--- src/rtl/pool_window_buffer.sv ---
// ---------------------------------------------------------------------------
// pool_window_buffer
//
// Purpose: turns a raster-order feature-map pixel stream into non-overlapping
// 2x2 windows with stride 2 for a downstream pooling stage. Even rows are kept
// in a one-row line buffer. On odd rows the even-column pixel is held and the
// window is completed by the odd-column pixel. The module has a single output
// slot. Pixel bits are passed through without change.
//
// Optional feature: define POOL_AVG_OUT_EN to add the pool_avg output. It is
// the registered average of the four window pixels.
//
// Ports:
//   clk        - sole clock, rising edge
//   rst        - asynchronous active-high reset
//   in_pixel   - raster-order input pixel (signed Q5.11)
//   in_valid   - in_pixel valid
//   in_ready   - block accepts in_pixel this cycle
//   win_00..11 - 2x2 window, [row][col]
//   win_valid  - window outputs valid
//   win_ready  - downstream accepts window
//   win_last   - high with the final window of a frame
//   pool_avg   - (POOL_AVG_OUT_EN only) floor(sum/4) of the window
// ---------------------------------------------------------------------------
module pool_window_buffer #(
    parameter int DATA_W = 16,
    parameter int IMG_W  = 28,
    parameter int IMG_H  = 28
) (
    input  logic                     clk,
    input  logic                     rst,
    input  logic signed [DATA_W-1:0] in_pixel,
    input  logic                     in_valid,
    output logic                     in_ready,
    output logic signed [DATA_W-1:0] win_00,
    output logic signed [DATA_W-1:0] win_01,
    output logic signed [DATA_W-1:0] win_10,
    output logic signed [DATA_W-1:0] win_11,
    output logic                     win_valid,
    input  logic                     win_ready,
    output logic                     win_last
`ifdef POOL_AVG_OUT_EN
    ,
    output logic signed [DATA_W-1:0] pool_avg
`endif
);

    localparam int COL_W = (IMG_W > 1) ? $clog2(IMG_W) : 1;
    localparam int ROW_W = (IMG_H > 1) ? $clog2(IMG_H) : 1;

    logic [COL_W-1:0]  col_q, col_d;
    logic [ROW_W-1:0]  row_q, row_d;
    logic [DATA_W-1:0] hold_q, hold_d;
    logic [DATA_W-1:0] w00_q, w00_d, w01_q, w01_d, w10_q, w10_d, w11_q, w11_d;
    logic              win_valid_q, win_valid_d;
    logic              win_last_q, win_last_d;
    logic [DATA_W-1:0] linebuf_q [IMG_W];

    logic              accept;
    logic              load;
    logic              col_last;
    logic              row_last;
    logic [COL_W-1:0]  left_col;
    logic [DATA_W-1:0] top_left;
    logic [DATA_W-1:0] top_right;

    assign in_ready = !win_valid_q || win_ready;
    assign accept   = in_valid && in_ready;
    assign col_last = (col_q == COL_W'(IMG_W - 1));
    assign row_last = (row_q == ROW_W'(IMG_H - 1));
    // A window completes on an odd row at an odd column.
    assign load     = accept && row_q[0] && col_q[0];
    // The column is odd at load time, so clearing bit 0 gives col-1.
    assign left_col  = col_q ^ COL_W'(1);
    assign top_left  = linebuf_q[left_col];
    assign top_right = linebuf_q[col_q];

    always_comb begin
        col_d       = col_q;
        row_d       = row_q;
        hold_d      = hold_q;
        w00_d       = w00_q;
        w01_d       = w01_q;
        w10_d       = w10_q;
        w11_d       = w11_q;
        win_valid_d = win_valid_q;
        win_last_d  = win_last_q;

        if (accept) begin
            if (col_last) begin
                col_d = '0;
                row_d = row_last ? '0 : row_q + ROW_W'(1);
            end else begin
                col_d = col_q + COL_W'(1);
            end
            if (!col_q[0]) begin
                hold_d = in_pixel;
            end
        end

        // A load takes priority over clearing. A transfer and a load in the
        // same cycle therefore leave win_valid set with the new window.
        if (load) begin
            w00_d       = top_left;
            w01_d       = top_right;
            w10_d       = hold_q;
            w11_d       = in_pixel;
            win_valid_d = 1'b1;
            win_last_d  = row_last && col_last;
        end else if (win_valid_q && win_ready) begin
            win_valid_d = 1'b0;
            win_last_d  = 1'b0;
        end
    end

    always_ff @(posedge clk or posedge rst) begin
        if (rst) begin
            col_q       <= '0;
            row_q       <= '0;
            hold_q      <= '0;
            w00_q       <= '0;
            w01_q       <= '0;
            w10_q       <= '0;
            w11_q       <= '0;
            win_valid_q <= 1'b0;
            win_last_q  <= 1'b0;
        end else begin
            col_q       <= col_d;
            row_q       <= row_d;
            hold_q      <= hold_d;
            w00_q       <= w00_d;
            w01_q       <= w01_d;
            w10_q       <= w10_d;
            w11_q       <= w11_d;
            win_valid_q <= win_valid_d;
            win_last_q  <= win_last_d;
        end
    end

    // The line buffer has no reset. Each entry is rewritten on an even row
    // before it is read on the following odd row.
    always_ff @(posedge clk) begin
        if (accept && !row_q[0]) begin
            linebuf_q[col_q] <= in_pixel;
        end
    end

    assign win_00    = w00_q;
    assign win_01    = w01_q;
    assign win_10    = w10_q;
    assign win_11    = w11_q;
    assign win_valid = win_valid_q;
    assign win_last  = win_last_q;

`ifdef POOL_AVG_OUT_EN
    logic [DATA_W-1:0] avg_q, avg_d;
    logic [DATA_W+1:0] sum;

    assign sum = {{2{top_left[DATA_W-1]}},  top_left}
               + {{2{top_right[DATA_W-1]}}, top_right}
               + {{2{hold_q[DATA_W-1]}},    hold_q}
               + {{2{in_pixel[DATA_W-1]}},  in_pixel};

    // An arithmetic shift right by 2, truncated to DATA_W, is sum[DATA_W+1:2].
    always_comb begin
        avg_d = avg_q;
        if (load) begin
            avg_d = sum[DATA_W+1:2];
        end
    end

    always_ff @(posedge clk or posedge rst) begin
        if (rst) begin
            avg_q <= '0;
        end else begin
            avg_q <= avg_d;
        end
    end

    assign pool_avg = avg_q;
`endif

endmodule

--- config.mk ---
export PLATFORM = ihp-sg13g2
export DESIGN_NAME = pool_window_buffer
export DESIGN_NICKNAME = d
export VERILOG_FILES = /design/src/rtl/pool_window_buffer.sv
export SDC_FILE = /design/constraint.sdc
export NUM_CORES = 1
export LEC_CHECK = 0
export BUFFER_PORTS_ARGS = -buffer_cell sg13g2_buf_2
export CAP_MARGIN = 30
export CORE_MARGIN = 22
export CORE_UTILIZATION = 30
export CTS_CLUSTER_DIAMETER = 30
export CTS_CLUSTER_SIZE = 4
export DETAILED_ROUTE_END_ITERATION = 16
export PLACE_DENSITY_LB_ADDON = 0.3
export SLEW_MARGIN = 0
export SYNTH_ARGS = -nofsm -noshare
export SYNTH_HDL_FRONTEND = slang
export SYNTH_SLANG_ARGS = --single-unit
--- constraint.sdc ---
create_clock -name clk -period 2.34 [get_ports clk]
set_input_delay 0.234 -clock clk [delete_from_list [all_inputs] [get_ports clk]]
set_output_delay 0.234 -clock clk [all_outputs]
set_load 0.02 [all_outputs]
==> results.txt, run 1 <==
----------------------------------------------------
[Outcome]
  Status ... complete, but fails checks
  Failing checks ... max-fanout violations

[Worst setup path]
  Cell type group with the largest total delay on the critical path ... buffers and inverters
  Critical-path cell with the highest stage delay ... sg13g2_dfrbpq_1
  Critical path data required time ... 2620 ps
  Kind of start point of the critical path ... flip-flop
  CP Capture Type ... flip-flop
  Cell Chain, Critical Path ... buf_2 -> buf_1 -> buf_1 -> mux4_1 -> a22oi_1 -> and4_1 -> a22oi_1
  CP peak stage delay ... 360 ps
  Buffers plus inverters on the worst setup path ... 3
  CP arrival ... 2270 ps
  Peak fanout along the critical path ... 8
  Setup Crit Path Kind ... reg -> reg

[Timing]
  Relative slew slack ... 0.7980
  Worst slew pin tran ... 506.6 ps
  Final-report setup violation count ... 0
  Sum of negative setup slack ... 0 ps
  Fraction of the cycle the final worst path needs ... 0.8501
  Hold Vio Cnt, Final ... 0
  Number of max-slew violations in the final report ... 0
  Worst hold slack ... 80.34 ps
  Number of max-fanout violations in the final report ... 1
  Max Freq ... 502.7 MHz
  Unrepaired setup endpoints after global routing ... false
  Shortest period the worst path allows ... 1989 ps
  Worst clock skew ... 13.84 ps

[Pwr]
  Pint ... 33.97 mW
  Proportion of power drawn by flip-flops and latches ... 0.372
  Share of total power in combinational logic ... 0.185
  Net switching fraction of the power ... 0.2174
  Worst IR drop on VDD ... 0.009374 V
  Static leakage power ... 6699 nW
  Total design power ... 43.41 mW
  Pwr per Cell Area ... 685.4 nW/um^2
  Switching component of the power ... 9.438 mW
  Part of the total power dissipated in the clock network ... 0.443

[Clocking]
  Clock transition at path regs ... 20 ps
  Clock buffer depth ... 4
  Clock network latency to the later pin of the worst-skew pair ... 420 ps
  Resize count post-CTS ... 0
  CTS tree ... done
  Clock H-tree levels ... 5
  Number of clock sinks ... 540
  Clock buffer count from CTS ... 220
  Clock Root Buffer ... sg13g2_buf_16

[Synthesis]
  Yosys Warn Count ... 1
  Top-area cell type share of the netlist area ... 0.5384
  Average footprint of a synthesized cell ... 25.32 um^2
  Synth Register Bits ... 540
  Leading cell types by count after synthesis ... sg13g2_mux2_1 (676), sg13g2_dfrbpq_1 (540), sg13g2_buf_1 (78), sg13g2_mux4_1 (78), sg13g2_a22oi_1 (73)
  Unique cell type count in the Yosys netlist ... 40
  Largest area contributor in the netlist ... sg13g2_dfrbpq_1
  Leading register cell type out of synthesis ... sg13g2_dfrbpq_1
  Most common cell in the synthesized netlist ... sg13g2_mux2_1
  Post-synthesis cell area ... 49140 um^2
  Share of the yosys chip area belonging to registers ... 0.5384
  Number of instances in the synthesized netlist ... 1941
  Main area contributors after synthesis ... sg13g2_dfrbpq_1 (54%), sg13g2_mux2_1 (25%), sg13g2_mux4_1 (6.0%), sg13g2_buf_8 (2.7%), sg13g2_a22oi_1 (1.6%)

[Floorplan]
  Number of top-level pins ... 87
  Die area ... 201300 um^2
  Die outline height ... 448.7 um
  Taps Inserted ... 0
  Starting density of the core ... 0.3034
  Width of the die ... 448.7 um
  Total number of placement rows ... 106
  Core ar. ... 161900 um^2

[Drt]
  Number of DRC violations after detailed-routing iteration 0 ... 873
  Drt via density ... 6.182
  Average wire length per cell after detail routing ... 41.26 um
  Vias ... 17810
  First-pass iteration count of the detailed router ... 5
  Total Metal4 wirelength after detailed routing ... 4315 um
  Metal3 routed wirelength ... 55500 um
  Metal2 Wirelength ... 58570 um
  DRT antenna net count ... 0
  DRC Markers ... 0
  Total detailed-routing wirelength ... 118900 um

[Global routing]
  Wire length of the first global-routing pass ... 168400 um
  Most used routing layer ... Metal2
  Pin count of the biggest net entering global routing ... 17
  Via count of the first global-routing pass ... 19350
  Global routing usage summed across all routing layers ... 0.07597
  GR Metal2 Demand/Resource ... 0.1743
  Metal4 Use GR ... 0.005298
  Sum of overflow across all layers after global routing ... 0
  Metal3 demand-to-capacity share in global routing ... 0.1280
  Antenna violations before repair ... 0

[Finish]
  Total number of nets in the final design ... 2797
  Total non-filler cell area in the finished layout ... 63340 um^2
  Layout cell share with drive strength beyond 1 ... 0.1541
  Final instance count without filler cells ... 2881
  Antenna Cells ... 0
  Syn-to-layout area delta ... 28.90%

[Placed design]
  Placer congestion estimate ... 0.4894
  Detailed Place HPWL ... 89410 um
  Instance area at placement ... 52120 um^2
  Count of buffers inserted at the top-level ports ... 86
  Placed Cells incl. Taps ... 2546

[Worst hold path]
  Hold Crit Class ... in -> reg

[Flow run]
  Max-cap viol count ... 0

----------------------------------------------------
[flip-flops by register name, summed over array words and instances (netlist names)]
name and cells:
linebuf_q 448, win_01 16, win_valid 1, row_q 5
win_10 16, col_q 5, win_00 16, win_11 16
win_last 1, hold_q 16
[metal layers]
| layer | share of wire | vias up |
|---|---|---|
| Metal4 | 0.036 | 21 |
| Metal2 | 0.49 | 8456 |
| Metal3 | 0.47 | 403 |
| Metal1 | - | 8930 |
| Metal5 | 0.0040 | - |
[worst register-to-register path, stage delays in order, from the launching register on]
cell and delay (ps):
sg13g2_dfrbpq_1 360, sg13g2_buf_2 250, sg13g2_buf_1 260, sg13g2_buf_1 320
sg13g2_mux4_1 310, sg13g2_a22oi_1 120, sg13g2_and4_1 180, sg13g2_a22oi_1 60
[what timing repair did]
item / 4_1_cts / 5_1_grt
endpoints found under the hold margin: 14 / 0
hold buffers: 9 / 0
setup buffers: 0 / 0
endpoints found under the setup margin: 0 / 0
[logic make-up (layout without fill, tap and decap cells)]
kind of cell	count (synthesis)	count (layout)	synth area share
other	1	448	0.0001477
AOI/OAI and AO/OA	127	127	0.02768
xor gates and xnor gates	3	3	0.0008862
DFF	540	540	0.5384
and+or+nand+nor	256	256	0.04823
muxes	762	762	0.3134
buffers and inverters	252	745	0.07131
[layout make-up]
cell class                      instances  area (um^2)
Clock buffer                          231        10480
Clock inverter                         95        595.1
Fill cell                            9527        98600
Inverter                               26        148.8
Multi-Input combinational cell       1148        19170
Sequential cell                       540        26450
Tie cell                              448         3251
Timing Repair Buffer                  393         3237
[power groups by stage]
stage / clock network, mW / logic (mW) / registers [mW]
floorplan: 0 / 6.10 / 16.1
global placement: 0 / 7.97 / 16.2
detailed placement: 0 / 8.00 / 16.2
CTS: 19.3 / 8.06 / 16.2
finish: 19.2 / 8.03 / 16.1
global route: 19.8 / 8.54 / 16.3
[placed cells by master (no fill, tap or decap), drive strengths merged]
cell type      n
buf          615
xnor2          2
nor2          37
o21ai         16
nand2         74
or2            6
and4          16
mux4          78
mux2         684
nor4           4
tiehi        448
and3           7
nand3b         1
xor2           1
a221oi        13
nand2b        19
nor3           7
inv          121
nor2b         19
a22oi         73
dfrbpq       540
a21oi         23
and2          14
nand3         35
nand4         17
dlygate4sd3    9
a21o           2
[per-stage QoR]
step	utilization	worst slack, ps
final	0.3911	350.7
after global routing	0.3911	239.4
after CTS	0.3911	340.2
after detailed placement	0.3218	367.9
after global placement	0.3218	360.6
after floorplan	-	309.9
[final timing paths]
kind,from,end,slack (ps),cells after the start
worst min register to register,row_q[1]$_DFFE_PP0P_,row_q[1]$_DFFE_PP0P_,290,1
min in group asynchronous,rst,hold_q[11]$_DFFE_PP0P_,440,3
max in group asynchronous,rst,win_01[15]$_DFFE_PP0P_,1390,4
worst max register to register,col_q[1]$_DFFE_PP0P_,win_01[5]$_DFFE_PP0P_,350,7
worst max-delay path,col_q[1]$_DFFE_PP0P_,win_01[5]$_DFFE_PP0P_,350,7
worst min-delay path,in_pixel[5],win_11[5]$_DFFE_PP0P_,80,2
(Power assumes the default switching activity.)
==> inputs of run 2 (changes only) <==
--- a/config.mk
+++ b/config.mk
@@ -5,13 +5,13 @@
 export SDC_FILE = /design/constraint.sdc
 export NUM_CORES = 1
 export LEC_CHECK = 0
-export BUFFER_PORTS_ARGS = -buffer_cell sg13g2_buf_2
 export CAP_MARGIN = 30
 export CORE_MARGIN = 22
 export CORE_UTILIZATION = 30
 export CTS_CLUSTER_DIAMETER = 30
 export CTS_CLUSTER_SIZE = 4
 export DETAILED_ROUTE_END_ITERATION = 16
+export DONT_BUFFER_PORTS = 1
 export PLACE_DENSITY_LB_ADDON = 0.3
 export SLEW_MARGIN = 0
 export SYNTH_ARGS = -nofsm -noshare
==> results.txt, run 2 (same netlist as run 1, synthesis figures left out) <==
----------------------------------------------------
[Worst hold path]
  Worst min-delay path startpoint ... in_valid
  Endpoint with the worst hold slack ... col_q[1]$_DFFE_PP0P_
  Hold Crit Class ... in -> reg
  Worst hold path stage count ... 2 (unchanged)

[Pwr]
  Pwr per Cell Area ... 685.2 nW/um^2 (about the same)
  Worst IR drop on VDD ... 0.01238 V (+32%)
  Static leakage power ... 6729 nW (+0.45%)

[Clocking]
  Clock transition at path regs ... 20 ps (about the same)
  Clock H-tree levels ... 5 (unchanged)
  Clock Root Buffer ... sg13g2_buf_16
  Clock network latency to the later pin of the worst-skew pair ... 410 ps (about the same)
  Number of clock sinks ... 540 (unchanged)
  Clock buffer count from CTS ... 219 (-0.45%)
  CTS tree ... done
  Post-CTS setup buffers ... 0 (unchanged)
  Clock buffer depth ... 4 (unchanged)
  Resize count post-CTS ... 0 (unchanged)

[Drt]
  Total detailed-routing wirelength ... 119900 um (+0.89%)
  Average wire length per cell after detail routing ... 42.83 um (+3.8%)
  Number of DRC violations after detailed-routing iteration 0 ... 972 (+11%)
  DRT antenna net count ... 0 (unchanged)
  Vias ... 17524 (-1.6%)
  DRC Markers ... 0 (unchanged)
  Drt via density ... 6.259 (+1.2%)
  Metal2 Wirelength ... 59150 um (+1.0%)
  Total Metal4 wirelength after detailed routing ... 3843 um (-11%)
  First-pass iteration count of the detailed router ... 4 (-1)
  Metal3 routed wirelength ... 56350 um (+1.5%)

[Placed design]
  Instance area at placement ... 50710 um^2 (-2.7%)
  Count of buffers inserted at the top-level ports ... 0 (-100%)
  Placer congestion estimate ... 0.4892 (about the same)
  Detailed Place HPWL ... 83940 um (-6.1%)

[Finish]
  Syn-to-layout area delta ... 27.48%
  Total number of nets in the final design ... 2710 (-3.1%)
  Number of flip-flops under the largest register name ... 448 (unchanged)
  Most frequent standard cell in the layout excluding fill and tap cells ... sg13g2_mux2_1
  Register Area ... 26450 um^2 (unchanged)
  Most frequent cells in the layout ... sg13g2_mux2_1 (676), sg13g2_dfrbpq_1 (540), sg13g2_tiehi (448)
  Fill cells ... 9558 (+0.33%)
  Layout cell share with drive strength beyond 1 ... 0.1237 (-0.03036)
  Top reg by flops ... linebuf_q
  Total area of multi-input combinational cells ... 19170 um^2 (unchanged)
  Total non-filler cell area in the finished layout ... 62640 um^2 (-1.1%)

[Global routing]
  Wire length of the first global-routing pass ... 163800 um (-2.7%)
  Sum of overflow across all layers after global routing ... 0 (unchanged)
  Pin count of the biggest net entering global routing ... 31 (+14)
  Antenna violations before repair ... 2 (+2)
  Global routing usage summed across all routing layers ... 0.07391 (-0.002062)
  Via count of the first global-routing pass ... 18609 (-3.8%)

[Worst setup path]
  Register-to-register setup slack ... 220 ps (-130 ps)
  CP peak stage delay ... 360 ps (about the same)
  Most common cell type on the critical path ... sg13g2_buf_1
  Reg-to-Reg End ... win_01[6]$_DFFE_PP0P_
  Cell Chain, Critical Path ... buf_1 -> buf_1 -> buf_1 -> mux2_1 -> mux4_1 -> nand2_1 -> nand4_1 -> mux2_1
  Cell type group with the largest total delay on the critical path ... buffers and inverters
  Buffers plus inverters on the worst setup path ... 3 (unchanged)
  CP Capture Type ... flip-flop
  Critical-path cell with the highest stage delay ... sg13g2_dfrbpq_1
  Peak fanout along the critical path ... 7 (-1)
  Worst reg2reg path startpoint ... col_q[1]$_DFFE_PP0P_
  Critical path data required time ... 2620 ps (about the same)
  Path depth of the worst reg2reg path ... 8 (+1)
  Setup Crit Path Kind ... reg -> reg
  CP arrival ... 2400 ps (+130 ps)
  Kind of start point of the critical path ... flip-flop

[Timing]
  Relative slew slack ... 0.7625 (-0.03547)
  Worst slew pin tran ... 595.5 ps (+88.94 ps)
  Number of max-slew violations in the final report ... 0 (unchanged)
  Worst clock skew ... 18.97 ps (+5.127 ps)
  Fraction of the cycle the final worst path needs ... 0.9063 (+0.05612)
  Final-report setup violation count ... 0 (unchanged)
  Max Freq ... 471.6 MHz (-6.2%)
  Shortest period the worst path allows ... 2121 ps (+131.3 ps)
  Sum of negative setup slack ... 0 ps (unchanged)
  Number of max-fanout violations in the final report ... 1 (unchanged)
  Hold Vio Cnt, Final ... 0 (unchanged)
  Worst hold slack ... 69.68 ps (-10.66 ps)
  Unrepaired setup endpoints after global routing ... false

[Outcome]
  Failing checks ... max-fanout violations
  Status ... complete, but fails checks

[Floorplan]
  Die area ... 201300 um^2 (unchanged)
  Width of the die ... 448.7 um (unchanged)
  Starting density of the core ... 0.3034 (unchanged)
  Taps Inserted ... 0 (unchanged)
  Die outline height ... 448.7 um (unchanged)
  Total number of placement rows ... 106 (unchanged)
  Core ar. ... 161900 um^2 (unchanged)
  Number of top-level pins ... 87 (unchanged)

[Flow run]
  Max-cap viol count ... 0 (unchanged)

----------------------------------------------------
[run 2: final cells by class]
class,instances,area share
Clock buffer,229,0.1658
Multi-Input combinational cell,1148,0.3061
Tie cell,448,0.05190
Clock inverter,98,0.009587
Antenna cell,4,0.0003476
Inverter,26,0.002375
Sequential cell,540,0.4223
Timing Repair Buffer,307,0.04159
[run 2: stage by stage]
step / setup slack [ps] / util / cells / total power [mW]
floorplan: 309.9 / - / 2388 / 22.21
global placement: 200.7 / 0.3131 / 2369 / 23.69
detailed placement: 206.6 / 0.3131 / 2369 / 23.76
CTS: 221.0 / 0.3831 / 2717 / 42.95
global route: 66.71 / 0.3868 / 2800 / 44.11
finish: 219.4 / 0.3868 / 2800 / 42.93
[run 2: routing by layer]
layer	vias to the layer above	global-route usage	share of wire
Metal1	8765	-	-
Metal2	8309	0.1704	0.49
Metal3	419	0.1267	0.47
Metal4	31	0.002546	0.032
Metal5	-	0	0.0048
[run 2: what timing repair did]
item	4_1_cts	5_1_grt
endpoints found under the hold margin	475	1
hold buffers	21	1
endpoints found under the setup margin	0	0
[run 2: how the worst max path moves through the flow]
stage | endpoint | slack, ps | from | cells after the start
2_1_floorplan | col_q[0]$_DFFE_PP0P_ | 310 | rst | 1
3_3_place_gp | win_01[6]$_DFFE_PP0P_ | 200 | col_q[1]$_DFFE_PP0P_ | 8
3_5_place_dp | win_01[6]$_DFFE_PP0P_ | 210 | col_q[1]$_DFFE_PP0P_ | 8
4_1_cts | win_01[6]$_DFFE_PP0P_ | 220 | col_q[1]$_DFFE_PP0P_ | 8
5_1_grt | win_01[6]$_DFFE_PP0P_ | 70 | col_q[1]$_DFFE_PP0P_ | 8
6_report | win_01[6]$_DFFE_PP0P_ | 220 | col_q[1]$_DFFE_PP0P_ | 8
[run 2: power by group]
part           switching, mW  internal [mW]
Clock                   4.71           14.3
Combinational           3.36           4.03
Sequential              1.24           15.3
==> inputs of run 3 (changes only) <==
--- a/config.mk
+++ b/config.mk
@@ -13,6 +13,7 @@
 export DETAILED_ROUTE_END_ITERATION = 16
 export DONT_BUFFER_PORTS = 1
 export PLACE_DENSITY_LB_ADDON = 0.3
+export REMOVE_ABC_BUFFERS = 1
 export SLEW_MARGIN = 0
 export SYNTH_ARGS = -nofsm -noshare
 export SYNTH_HDL_FRONTEND = slang
==> constraint.sdc (replaced) <==
create_clock -name clk -period 1.8 [get_ports clk]
set_input_delay 0.09 -clock clk [delete_from_list [all_inputs] [get_ports clk]]
set_output_delay 0.09 -clock clk [all_outputs]
set_load 0.02 [all_outputs]
==> results.txt, run 3 (same netlist as run 1, synthesis figures left out) <==
----------------------------------------------------
[Placed design]
  Worst setup timing slack at the placement stage ... 74.53 ps (-132.0 ps)
  Count of buffers inserted at the top-level ports ... 0 (unchanged)
  Placer congestion estimate ... 0.5046 (+3.1%)
  Detailed Place HPWL ... 82250 um (-2.0%)
  Instance area at placement ... 51590 um^2 (+1.7%)

[Floorplan]
  Total number of placement rows ... 106 (unchanged)
  Core ar. ... 161900 um^2 (unchanged)
  Width of the die ... 448.7 um (unchanged)
  Taps Inserted ... 0 (unchanged)
  Die area ... 201300 um^2 (unchanged)
  Starting density of the core ... 0.3034 (unchanged)
  Die outline height ... 448.7 um (unchanged)
  Number of top-level pins ... 87 (unchanged)

[Clocking]
  Number of clock sinks ... 540 (unchanged)
  Clock H-tree levels ... 5 (unchanged)
  Clock transition at path regs ... 20 ps (about the same)
  Post-CTS setup buffers ... 0 (unchanged)
  Clock Root Buffer ... sg13g2_buf_16
  Clock buffer depth ... 4 (unchanged)
  Resize count post-CTS ... 0 (unchanged)
  Clock buffer count from CTS ... 213 (-2.7%)
  CTS tree ... done
  Clock network latency to the later pin of the worst-skew pair ... 420 ps (about the same)

[Drt]
  Drt via density ... 6.182 (-1.2%)
  Average wire length per cell after detail routing ... 40.90 um (-4.5%)
  First-pass iteration count of the detailed router ... 5 (+1)
  DRC Markers ... 0 (unchanged)
  DRT antenna net count ... 0 (unchanged)
  Total detailed-routing wirelength ... 115200 um (-4.0%)
  Vias ... 17409 (-0.66%)
  Number of DRC violations after detailed-routing iteration 0 ... 890 (-8.4%)

[Worst setup path]
  CP Capture Type ... flip-flop
  Critical path data required time ... 2080 ps (-540 ps)
  Setup Crit Path Kind ... reg -> reg
  Kind of start point of the critical path ... flip-flop
  Peak fanout along the critical path ... 8 (+1)
  CP arrival ... 1980 ps (-420 ps)

[Global routing]
  Via count of the first global-routing pass ... 18726 (+0.63%)
  Sum of overflow across all layers after global routing ... 0 (unchanged)
  Pin count of the biggest net entering global routing ... 31 (unchanged)
  Antenna violations before repair ... 2 (unchanged)
  Wire length of the first global-routing pass ... 159300 um (-2.7%)
  Global routing usage summed across all routing layers ... 0.07107 (-0.002841)

[Finish]
  Top reg by flops ... linebuf_q
  Syn-to-layout area delta ... 27.80%
  Total non-filler cell area in the finished layout ... 62800 um^2 (+0.25%)
  Total number of nets in the final design ... 2755 (+1.7%)
  Most frequent standard cell in the layout excluding fill and tap cells ... sg13g2_mux2_1
  Layout cell share with drive strength beyond 1 ... 0.1379 (+0.01413)
  Most frequent cells in the layout ... sg13g2_mux2_1 (676), sg13g2_dfrbpq_1 (540), sg13g2_tiehi (448)
  Number of flip-flops under the largest register name ... 448 (unchanged)

[Timing]
  Worst clock skew ... 25.49 ps (+6.528 ps)
  Worst hold slack ... 155.3 ps (+85.62 ps)
  Final-report setup violation count ... 0 (unchanged)
  Number of max-fanout violations in the final report ... 1 (unchanged)
  Number of max-slew violations in the final report ... 0 (unchanged)
  Shortest period the worst path allows ... 1698 ps (-422.9 ps)
  Worst slew pin tran ... 468.1 ps (-127.4 ps)
  Unrepaired setup endpoints after global routing ... true
  Relative slew slack ... 0.8133 (+0.05082)
  Fraction of the cycle the final worst path needs ... 0.9432 (+0.03691)
  Hold Vio Cnt, Final ... 0 (unchanged)
  Max Freq ... 589.0 MHz (+25%)
  Sum of negative setup slack ... 0 ps (unchanged)
  Worst path setup slack after routing ... 102.3 ps (-117.1 ps)

[Outcome]
  Failing checks ... max-fanout violations
  Status ... complete, but fails checks

[Pwr]
  Static leakage power ... 6724 nW (about the same)
  Pwr per Cell Area ... 873.9 nW/um^2 (+28%)
  Worst IR drop on VDD ... 0.01749 V (+41%)

[Flow run]
  Max-cap viol count ... 0 (unchanged)

[Worst hold path]
  Hold Crit Class ... in -> reg

----------------------------------------------------
## run 3: path summary, 6_finish.rpt
path                                       from                          to  slack (ps)  cells past startpoint
setup / recovery           col_q[2]$_DFFE_PP0P_  linebuf_q[6][10]$_DFFE_PP_         100                      5
hold / removal                        win_ready        col_q[1]$_DFFE_PP0P_         160                      3
setup reg to reg           col_q[2]$_DFFE_PP0P_  linebuf_q[6][10]$_DFFE_PP_         100                      5
hold reg to reg            row_q[1]$_DFFE_PP0P_        row_q[1]$_DFFE_PP0P_         300                      1
max in group asynchronous                   rst       win_valid$_DFFE_PP0P_        1150                      3
min in group asynchronous                   rst       win_01[9]$_DFFE_PP0P_         250                      2
## run 3: metrics by stage
stage | utilization | cells | total power [mW]
final | 0.3878 | 2816 | 54.88
after detailed placement | 0.3186 | 2422 | 31.22
after global placement | 0.3186 | 2422 | 31.11
after CTS | 0.3842 | 2735 | 54.95
after global routing | 0.3878 | 2816 | 56.45
after floorplan | - | 2162 | 27.52
## run 3: critical path: stages, from the launching register on
cell,delay (ps)
sg13g2_dfrbpq_1,270
sg13g2_buf_2,220
sg13g2_nand2_1,250
sg13g2_nor3_1,440
sg13g2_buf_8,210
sg13g2_mux2_1,170
## run 3: report_power, final
part,internal (mW),switching [mW]
Combinational,5.62,4.28
Clock,17.6,5.91
Sequential,19.8,1.61
Total,43.1,11.8
## run 3: routing by layer
| metal | up-vias | wire [um] | global-route usage |
|---|---|---|---|
| Metal1 | 8817 | - | - |
| Metal2 | 8222 | 58130 | 0.1674 |
| Metal3 | 363 | 54000 | 0.1198 |
| Metal4 | 7 | 2983 | 0.001552 |
| Metal5 | - | 70 | 0.00001676 |
## run 3: area by class of cell
| cell class | instances | area [um^2] |
|---|---|---|
| clock buffers | 217 | 9843 |
| multi-input cells | 1148 | 19170 |
| repair buffers | 358 | 3447 |
| diodes | 2 | 10.89 |
| flip-flops and latches | 540 | 26450 |
| clock inverters | 77 | 471.7 |
| tie cells | 448 | 3251 |
| inverters | 26 | 148.8 |
| fillers | 9542 | 99140 |
## run 3: timing repair
action / in CTS / in global routing
endpoints found under the hold margin: 490 / 0
hold buffers: 19 / 0
setup endpoints to repair: 0 / 4
